===== src/rtl/ili9341_frame_streamer.sv =====
// ili9341_frame_streamer
// Produces the per-frame ILI9341 command stream on the fly: a column/page
// window header followed by every RGB565 pixel as two data bytes. Each output
// word is {cs, dc, byte}. Words leave through a registered valid/ready slot,
// and pixels arrive over a second valid/ready handshake.
module ili9341_frame_streamer #(
    parameter int unsigned WIDTH  = 240,
    parameter int unsigned HEIGHT = 320,
    localparam int unsigned PIXW  = $clog2(WIDTH * HEIGHT + 1)
) (
    input  logic        clk,
    input  logic        rst,
    input  logic        start,
    input  logic [15:0] pix_data,
    input  logic        pix_valid,
    output logic        pix_ready,
    output logic [9:0]  cmd_word,
    output logic        cmd_valid,
    input  logic        cmd_ready,
    output logic        busy,
    output logic        frame_done
);

    localparam logic [15:0]     XE       = 16'(WIDTH - 32'd1);
    localparam logic [15:0]     YE       = 16'(HEIGHT - 32'd1);
    localparam logic [PIXW-1:0] PIX_LAST = PIXW'(WIDTH * HEIGHT - 32'd1);

    typedef enum logic [2:0] {
        S_IDLE   = 3'd0,
        S_HDR    = 3'd1,
        S_PIX_HI = 3'd2,
        S_PIX_LO = 3'd3,
        S_FIN    = 3'd4
    } state_t;

    state_t          state_r, state_nxt_s;
    logic [9:0]      cmd_word_r, word_nxt_s;
    logic            cmd_valid_r, valid_nxt_s;
    logic            busy_r, busy_nxt_s;
    logic            frame_done_r, done_nxt_s;
    logic [3:0]      hdr_idx_r;
    logic [PIXW-1:0] pix_cnt_r;
    logic [7:0]      lo_byte_r;
    logic            slot_free_s;
    logic            pix_ready_s;
    logic            clear_s, hdr_inc_s, lo_latch_s, cnt_inc_s;

    // Window header: CASET with XS=0/XE, PASET with YS=0/YE, then RAMWR.
    function automatic logic [9:0] hdr_word(input logic [3:0] idx);
        case (idx)
            4'd0:    hdr_word = 10'h02A;
            4'd1:    hdr_word = 10'h100;
            4'd2:    hdr_word = 10'h100;
            4'd3:    hdr_word = {2'b01, XE[15:8]};
            4'd4:    hdr_word = {2'b01, XE[7:0]};
            4'd5:    hdr_word = 10'h02B;
            4'd6:    hdr_word = 10'h100;
            4'd7:    hdr_word = 10'h100;
            4'd8:    hdr_word = {2'b01, YE[15:8]};
            4'd9:    hdr_word = {2'b01, YE[7:0]};
            4'd10:   hdr_word = 10'h02C;
            default: hdr_word = 10'h000;
        endcase
    endfunction

    // The output slot can take a new word when empty or being drained now.
    assign slot_free_s = !cmd_valid_r || cmd_ready;

    // State register.
    always_ff @(posedge clk) begin
        if (rst) begin
            state_r <= S_IDLE;
        end else begin
            state_r <= state_nxt_s;
        end
    end

    // Next-state selection.
    always_comb begin
        state_nxt_s = state_r;
        case (state_r)
            S_IDLE: begin
                if (start) state_nxt_s = S_HDR;
                else       state_nxt_s = S_IDLE;
            end
            S_HDR: begin
                if (slot_free_s && (hdr_idx_r == 4'd10)) state_nxt_s = S_PIX_HI;
                else                                     state_nxt_s = S_HDR;
            end
            S_PIX_HI: begin
                if (slot_free_s && pix_valid) state_nxt_s = S_PIX_LO;
                else                          state_nxt_s = S_PIX_HI;
            end
            S_PIX_LO: begin
                if (!slot_free_s)                state_nxt_s = S_PIX_LO;
                else if (pix_cnt_r == PIX_LAST)  state_nxt_s = S_FIN;
                else                             state_nxt_s = S_PIX_HI;
            end
            S_FIN: begin
                if (cmd_valid_r && cmd_ready) state_nxt_s = S_IDLE;
                else                          state_nxt_s = S_FIN;
            end
            default: state_nxt_s = S_IDLE;
        endcase
    end

    // Per-state datapath controls; an unrefilled slot drains to empty.
    always_comb begin
        pix_ready_s = 1'b0;
        word_nxt_s  = cmd_word_r;
        valid_nxt_s = cmd_valid_r && !cmd_ready;
        busy_nxt_s  = busy_r;
        done_nxt_s  = 1'b0;
        clear_s     = 1'b0;
        hdr_inc_s   = 1'b0;
        lo_latch_s  = 1'b0;
        cnt_inc_s   = 1'b0;
        case (state_r)
            S_IDLE: begin
                if (start) begin
                    busy_nxt_s = 1'b1;
                    clear_s    = 1'b1;
                end else begin
                    busy_nxt_s = 1'b0;
                end
            end
            S_HDR: begin
                if (slot_free_s) begin
                    word_nxt_s  = hdr_word(hdr_idx_r);
                    valid_nxt_s = 1'b1;
                    hdr_inc_s   = 1'b1;
                end else begin
                    hdr_inc_s = 1'b0;
                end
            end
            S_PIX_HI: begin
                pix_ready_s = slot_free_s;
                if (slot_free_s && pix_valid) begin
                    word_nxt_s  = {2'b01, pix_data[15:8]};
                    valid_nxt_s = 1'b1;
                    lo_latch_s  = 1'b1;
                end else begin
                    lo_latch_s = 1'b0;
                end
            end
            S_PIX_LO: begin
                if (slot_free_s) begin
                    word_nxt_s  = {2'b01, lo_byte_r};
                    valid_nxt_s = 1'b1;
                    cnt_inc_s   = 1'b1;
                end else begin
                    cnt_inc_s = 1'b0;
                end
            end
            S_FIN: begin
                if (cmd_valid_r && cmd_ready) begin
                    done_nxt_s = 1'b1;
                    busy_nxt_s = 1'b0;
                end else begin
                    done_nxt_s = 1'b0;
                end
            end
            default: begin
                valid_nxt_s = 1'b0;
                busy_nxt_s  = 1'b0;
            end
        endcase
    end

    // Output slot, status flags, header index, pixel counter and low-byte latch.
    always_ff @(posedge clk) begin
        if (rst) begin
            cmd_word_r   <= 10'h000;
            cmd_valid_r  <= 1'b0;
            busy_r       <= 1'b0;
            frame_done_r <= 1'b0;
            hdr_idx_r    <= 4'd0;
            pix_cnt_r    <= '0;
            lo_byte_r    <= 8'h00;
        end else begin
            cmd_word_r   <= word_nxt_s;
            cmd_valid_r  <= valid_nxt_s;
            busy_r       <= busy_nxt_s;
            frame_done_r <= done_nxt_s;
            if (clear_s)        hdr_idx_r <= 4'd0;
            else if (hdr_inc_s) hdr_idx_r <= hdr_idx_r + 4'd1;
            else                hdr_idx_r <= hdr_idx_r;
            if (clear_s)        pix_cnt_r <= '0;
            else if (cnt_inc_s) pix_cnt_r <= pix_cnt_r + {{(PIXW-1){1'b0}}, 1'b1};
            else                pix_cnt_r <= pix_cnt_r;
            if (lo_latch_s)     lo_byte_r <= pix_data[7:0];
            else                lo_byte_r <= lo_byte_r;
        end
    end

    assign cmd_word   = cmd_word_r;
    assign cmd_valid  = cmd_valid_r;
    assign busy       = busy_r;
    assign frame_done = frame_done_r;
    assign pix_ready  = pix_ready_s;

endmodule


===== config.mk =====
export PLATFORM = ihp-sg13g2
export DESIGN_NAME = ili9341_frame_streamer
export DESIGN_NICKNAME = d
export VERILOG_FILES = /design/src/rtl/ili9341_frame_streamer.sv
export SDC_FILE = /design/constraint.sdc
export NUM_CORES = 1
export LEC_CHECK = 0
export ABC_AREA = 1
export ABC_CLOCK_PERIOD_IN_PS = 3400
export BUFFER_PORTS_ARGS = -buffer_cell sg13g2_buf_2
export CAP_MARGIN = 30
export CORE_MARGIN = 20
export CORE_UTILIZATION = 45
export DETAILED_ROUTE_END_ITERATION = 6
export GPL_TIMING_DRIVEN = 0
export MAX_ROUTING_LAYER = Metal4
export PLACE_DENSITY = 0.7
export SLEW_MARGIN = 10
export SYNTH_ARGS = -nofsm -noshare
export SYNTH_HDL_FRONTEND = slang
export SYNTH_SLANG_ARGS = --single-unit

===== constraint.sdc =====
create_clock -name clk -period 3.4 [get_ports clk]
set_input_delay 0.51 -clock clk [delete_from_list [all_inputs] [get_ports clk]]
set_output_delay 0.51 -clock clk [all_outputs]
set_load 0.005 [all_outputs]

==> impl_metrics.tcl, run 1 <==
set metrics [dict create \
    finalPower_mw 1.12 \
    critical_path.top_delay_family "simple AND/OR/NAND/NOR gates" \
    layout_worst_path_cycle_share 0.487 \
    overflow 0 \
    crit_arrival_ns 1.77 \
    grt.total_usage 0.0743 \
    fin_tns_setup_ns 0 \
    clock_skew_ns 0.00383 \
    final_area_mm2 0.00524 \
    grt_antenna_before_repair 0 \
    antenna_left 0 \
    grt_max_degree 9 \
    n_antenna_cell 0 \
    boundaryPins 35 \
    syn_area_mm2 0.00437 \
    start_util 0.472 \
    final_core_util 0.566 \
    place_area_mm2 0.00508 \
    synth_top_area_frac 0.572 \
    clockRootBuffer "buf_4" \
    worst_setup_path_end_kind "register" \
    viasPerCell 5.11 \
    synth_area_leaders "dfrbpq_1 57%, nor2_1 6.0%, nand2_1 5.0%" \
    die_w_um 139 \
    ys_seq_area_frac 0.572 \
    final.fill_count 519 \
    p_comb_frac 0.049 \
    p_leak_nw 271 \
    hold_depth 2 \
    critical_path_class "in -> reg" \
    maxSlewViolCount 0 \
    num_rows 25 \
    synth_comb_area_leader "simple AND/OR/NAND/NOR gates" \
    drt_iter0_markers 109 \
    drt_pass1_iterations 4 \
    ff2ff_path_depth 9 \
    clock_sinks 51 \
    synthXorXnorAreaFrac 0.00664 \
    maxSlewHeadroom 0.915 \
    critPathMaxFanout 6 \
    synth.cells.most_frequent "51 x dfrbpq_1, 38 x inv_1, 36 x nor2_1, 30 x nand2_1" \
    cp_num_cells 11 \
    grt_pass1_wl_um 11700 \
    clk_latency_ns 0.23 \
    max_stage_delay_ns 0.19 \
    drv_fanout 0 \
    ys.flop_type "dfrbpq_1" \
    cp_num_buf_inv 2 \
    swShare 0.151 \
    syn_to_final_growth_pct 19.9 \
    core_mm2 0.00925 \
    power_density_mw_per_mm2 213 \
    synth_compound_area_frac 0.126 \
    post-cts-setup-buffers 0 \
    synth_top_cell_by_area "dfrbpq_1" \
    place_congestion 0.584 \
    finalSetupViolCount 0 \
    routed_wl_um 7210 \
    die_area_mm2 0.0192 \
    switching_power_uw 169 \
    clock_path_buffers 2 \
    final_nets 396 \
    ys_ff_latch 51 \
    ir_worst_vdd_v 0.00161 \
    multi_input_area_mm2 0.00157 \
    syn_area_per_cell_um2 16.0 \
    cp_slowest_cell "nor2b_2" \
    path_clk_slew_ns 0.05 \
    required_ns 3.51 \
    route.detailed.drc 0 \
    ctsHoldBuffers 0 \
    pwr-share-seq 0.742 \
    drive_gt1_frac 0.146 \
    wl_per_cell_um 19.1 \
    cts_tree "built" \
    io_buffers 33 \
    netlist_instances 274 \
    hold_violations 0 \
    yosys.area_share.simple 0.227 \
    crit_chain "buf_2 > inv_1 > nand2_1 > nor2b_2 > nand4_1 > nor3_2 > nand3_1 > nor3_2 > nand2_2 > nand2_1 > nor2b_2" \
    p_clk_frac 0.209 \
    n_tap_cell 0 \
    cts_buffers 9 \
    outcome "complete, no violations" \
    start_kind "input pin" \
    internal-power_uw 947 \
    grt_setup_unrepaired "no" \
    holdWs_ns 0.303 \
    vias 1933 \
    cts_resized 0 \
    min_path_type "reg -> reg" \
    fp.dieH_um 139 \
    synth.yosys.warnings 1 \
    dp_hpwl_um 5830 \
    tightest_slew_ns 0.212 \
    fmax_mhz 604 \
    h-tree-depth 3 \
    yosys.cell_types.count 28 \
    yosysMostFrequentCell "dfrbpq_1" \
    min_period_ns 1.65 \
    synth_mux_area_frac 0 \
    regArea_mm2 0.00250 \
    first_global_vias 2001 \
    cap_violations 0 \
]
placed cells by master, fill, tap and decap left out, drive strengths merged:
cell	Yosys	final
a21oi	23	23
xnor2	1	1
nand2	33	33
nor2	39	39
tielo	1	1
a21o	2	2
dfrbpq	51	51
tiehi	1	51
nand4	3	3
and2	1	1
nor2b	6	6
xor2	1	1
inv	39	44
o21ai	23	23
a221oi	6	6
nand2b	2	2
nor4	2	2
nand3b	1	1
nand3	9	9
buf	7	56
nor3	21	21
a22oi	2	2
cell type report:
cell class / instances / area share
sequential: 51 / 0.477
multi-input combinational: 175 / 0.300
inverter: 39 / 0.0429
clock buffer: 9 / 0.0249
buffer: 7 / 0.0111
clock inverter: 5 / 0.00519
timing repair buffer: 40 / 0.0668
tie: 52 / 0.0720
metrics by stage:
step / std cells / setup slack, ns
CTS: 378 / 1.74
floorplan: 324 / 1.79
finish: 378 / 1.75
global route: 378 / 1.60
global placement: 357 / 1.52
detailed placement: 364 / 1.50
logic make-up (layout without fill, tap and decap cells):
| group | after synthesis | in the layout |
|---|---|---|
| simple gates | 117 | 117 |
| other cells | 2 | 52 |
| compound gates | 56 | 56 |
| buf+inv | 46 | 100 |
| xor+xnor | 2 | 2 |
| flops | 51 | 51 |
worst paths after layout:
check	startpoint	to	slack [ns]
worst min-delay path	lo_byte_r[4]$_SDFFE_PP0P_	lo_byte_r[4]$_SDFFE_PP0P_	0.30
worst max register to register	state_r[2]$_SDFF_PP0_	lo_byte_r[6]$_SDFFE_PP0P_	1.81
worst max-delay path	cmd_ready	pix_cnt_r[16]$_SDFFE_PP0P_	1.75
worst min register to register	lo_byte_r[4]$_SDFFE_PP0P_	lo_byte_r[4]$_SDFFE_PP0P_	0.30
power groups by stage:
stage | Sequential [mW] | Combinational, mW | Clock (mW)
after floorplan | 0.840 | 0.0288 | 0
after detailed placement | 0.840 | 0.0539 | 0
after global placement | 0.840 | 0.0517 | 0
final | 0.829 | 0.0542 | 0.233
after CTS | 0.828 | 0.0542 | 0.243
after global routing | 0.828 | 0.0616 | 0.261
worst min-delay path, cell delays in order, from the launching register on:
cell	delay, ns
dfrbpq_1	0.18
inv_1	0.04
a21oi_1	0.05
per-layer routing:
layer   global-route usage  share of wire  vias up  wire length (µm)
Metal2               0.139           0.55      805              3950
Metal5                   -              0        -                 0
Metal1                   -              -     1096                 -
Metal3              0.0815           0.43       32              3090
Metal4                   0          0.023        0               168
(Power assumes the default switching activity.)
==> run 2, diff against run 1 <==
Settings changed: ABC_CLOCK_PERIOD_IN_PS 3400 to 1600.
Clock period 3.4 ns to 1.6 ns, I/O delays scaled along.
==> run 2 against run 1 <==
Clock skew about the same; global-route usage did not move; critical path depth stayed put; power increased by 110%; sequential cell count unchanged; sequential share of layout area is 1.0 points lower; combinational power up 130%; highest routed layer unchanged; sequential power up 110%; hold slack worse by 0.17 ns; die area stayed put.
==> impl_metrics.tcl, run 2 (synthesis results as in run 1) <==
set metrics [dict create \
    outcome "complete, no violations" \
    die_area_mm2 0.0192 \
    whs_endpoint "busy$_SDFFE_PP0P_" \
    crit_chain "inv_8 > nand3_1 > buf_4 > nor2b_2 > nand4_1 > nor3_2 > nand3_1 > nor3_2 > nand2_2 > nand2_1 > nor2b_2" \
    route.detailed.drc 0 \
    worst_setup_path_end_kind "register" \
    hold_violations 0 \
    post-place-cells 364 \
    wl_metal4_um 146 \
    antenna_left 0 \
    wl_per_cell_um 18.8 \
    place_congestion 0.584 \
    cp_num_buf_inv 2 \
    final_nets 409 \
    critical_path_class "reg -> reg" \
    critical_path.top_delay_family "simple AND/OR/NAND/NOR gates" \
    start_util 0.472 \
    routed-wl-metal3_um 3130 \
    maxSlewViolCount 0 \
    clockRootBuffer "buf_4" \
    mostFrequentLayoutCells "51 x tiehi, 48 x dfrbpq_1, 42 x inv_1" \
    vias 1986 \
    tightest_slew_ns 0.199 \
    critPathMaxFanout 7 \
    grt_antenna_before_repair 0 \
    grt_pass1_wl_um 11700 \
    syn_to_final_growth_pct 22.8 \
    ff2ff_path_depth 11 \
    n_antenna_cell 0 \
    dp_hpwl_um 5830 \
    clock_skew_ns 0.00411 \
    overflow 0 \
    min_path_type "in -> reg" \
    fin_tns_setup_ns 0 \
    ctsHoldBuffers 0 \
    cts_tree "built" \
    h-tree-depth 3 \
    cp_slowest_cell "dfrbpq_2" \
    first_global_vias 2001 \
    core_mm2 0.00925 \
    reg2reg_to "pix_cnt_r[16]$_SDFFE_PP0P_" \
    drt_iter0_markers 96 \
    maxSlewHeadroom 0.921 \
    clock_path_buffers 2 \
    r2r_start "state_r[2]$_SDFF_PP0_" \
    clk_latency_ns 0.23 \
    required_ns 1.71 \
    finalSetupViolCount 0 \
    n_tap_cell 0 \
    power_density_mw_per_mm2 444 \
    rrSetupSlack_ns 0.09 \
    min_period_ns 1.51 \
    finalPower_mw 2.38 \
    fp.dieH_um 139 \
    routed_wl_um 7350 \
    min_from "rst" \
    die_w_um 139 \
    grt_max_degree 9 \
    max_stage_delay_ns 0.22 \
    final_cells 391 \
    crit_arrival_ns 1.63 \
    drive_gt1_frac 0.166 \
    p_leak_nw 264 \
    layout_worst_path_cycle_share 0.947 \
    drt_pass1_iterations 4 \
    num_rows 25 \
    final_common_cell "tiehi" \
    io_buffers 33 \
    ir_worst_vdd_v 0.00344 \
    drv_fanout 0 \
    path_clk_slew_ns 0.05 \
    hold_depth 2 \
    boundaryPins 35 \
    viasPerCell 5.08 \
    wl_metal2_um 4070 \
    cap_violations 0 \
    final_core_util 0.580 \
    clock_sinks 51 \
    grt.total_usage 0.0743 \
    cts_buffers 9 \
    fmax_mhz 660 \
    start_kind "register" \
]
==> run 2: changes by cell type in the layout (fill, tap and decap cells not counted) <==
cell      previous run  this run
inv_1               43        42
dfrbpq_2             0         3
inv_2                0         1
dfrbpq_1            51        48
nand2_1             30        26
nor3_1              18        17
buf_1               13        25
buf_2               33        34
nor3_2               3         4
nand2_2              3         7
==> run 2: worst max path at each step <==
stage	start	to	slack, ns	cells after the start
final	state_r[2]$_SDFF_PP0_	pix_cnt_r[16]$_SDFFE_PP0P_	0.09	11
after global routing	state_r[2]$_SDFF_PP0_	pix_cnt_r[16]$_SDFFE_PP0P_	-0.06	11
after CTS	state_r[2]$_SDFF_PP0_	lo_byte_r[6]$_SDFFE_PP0P_	0.03	9
after detailed placement	cmd_ready	pix_cnt_r[16]$_SDFFE_PP0P_	-0.03	11
after global placement	cmd_ready	pix_cnt_r[16]$_SDFFE_PP0P_	-0.01	11
after floorplan	cmd_ready	pix_cnt_r[16]$_SDFFE_PP0P_	0.26	10
==> run 2: layer usage <==
metal,share of wire,up-vias,GRT usage
Metal1,-,1123,-
Metal2,0.55,843,0.139
Metal3,0.43,20,0.0815
Metal4,0.020,0,0
Metal5,0,-,-
==> run 2: power by group <==
part	total, mW	switching [mW]	internal, mW
clock network	0.497	0.280	0.217
registers	1.76	0.0107	1.75
logic	0.122	0.0732	0.0484
total	2.38	0.364	2.02
==> run 2: timing repair <==
action	4_1_cts	5_1_grt
setup buffers	0	13
gates resized for setup	0	10
setup endpoints to repair	0	19
endpoints found under the hold margin	0	0
==> run 2: final cells by class <==
cell class | instances | area, µm²
buffer | 7 | 58.1
inverter | 39 | 227
fill | 520 | 3890
multi-input combinational | 175 | 1600
clock buffer | 9 | 131
timing repair buffer | 53 | 446
tie | 52 | 377
clock inverter | 5 | 27.2
sequential | 51 | 2500
==> run 2: stage by stage <==
stage	hold WS (ns)	worst slack, ns	cell area (µm²)
after detailed placement	0.293	-0.0345	5080
after CTS	0.123	0.0264	5240
after global routing	0.104	-0.0572	5370
final	0.133	0.0850	5370
after global placement	0.282	-0.0102	5030
after floorplan	0.266	0.259	4730
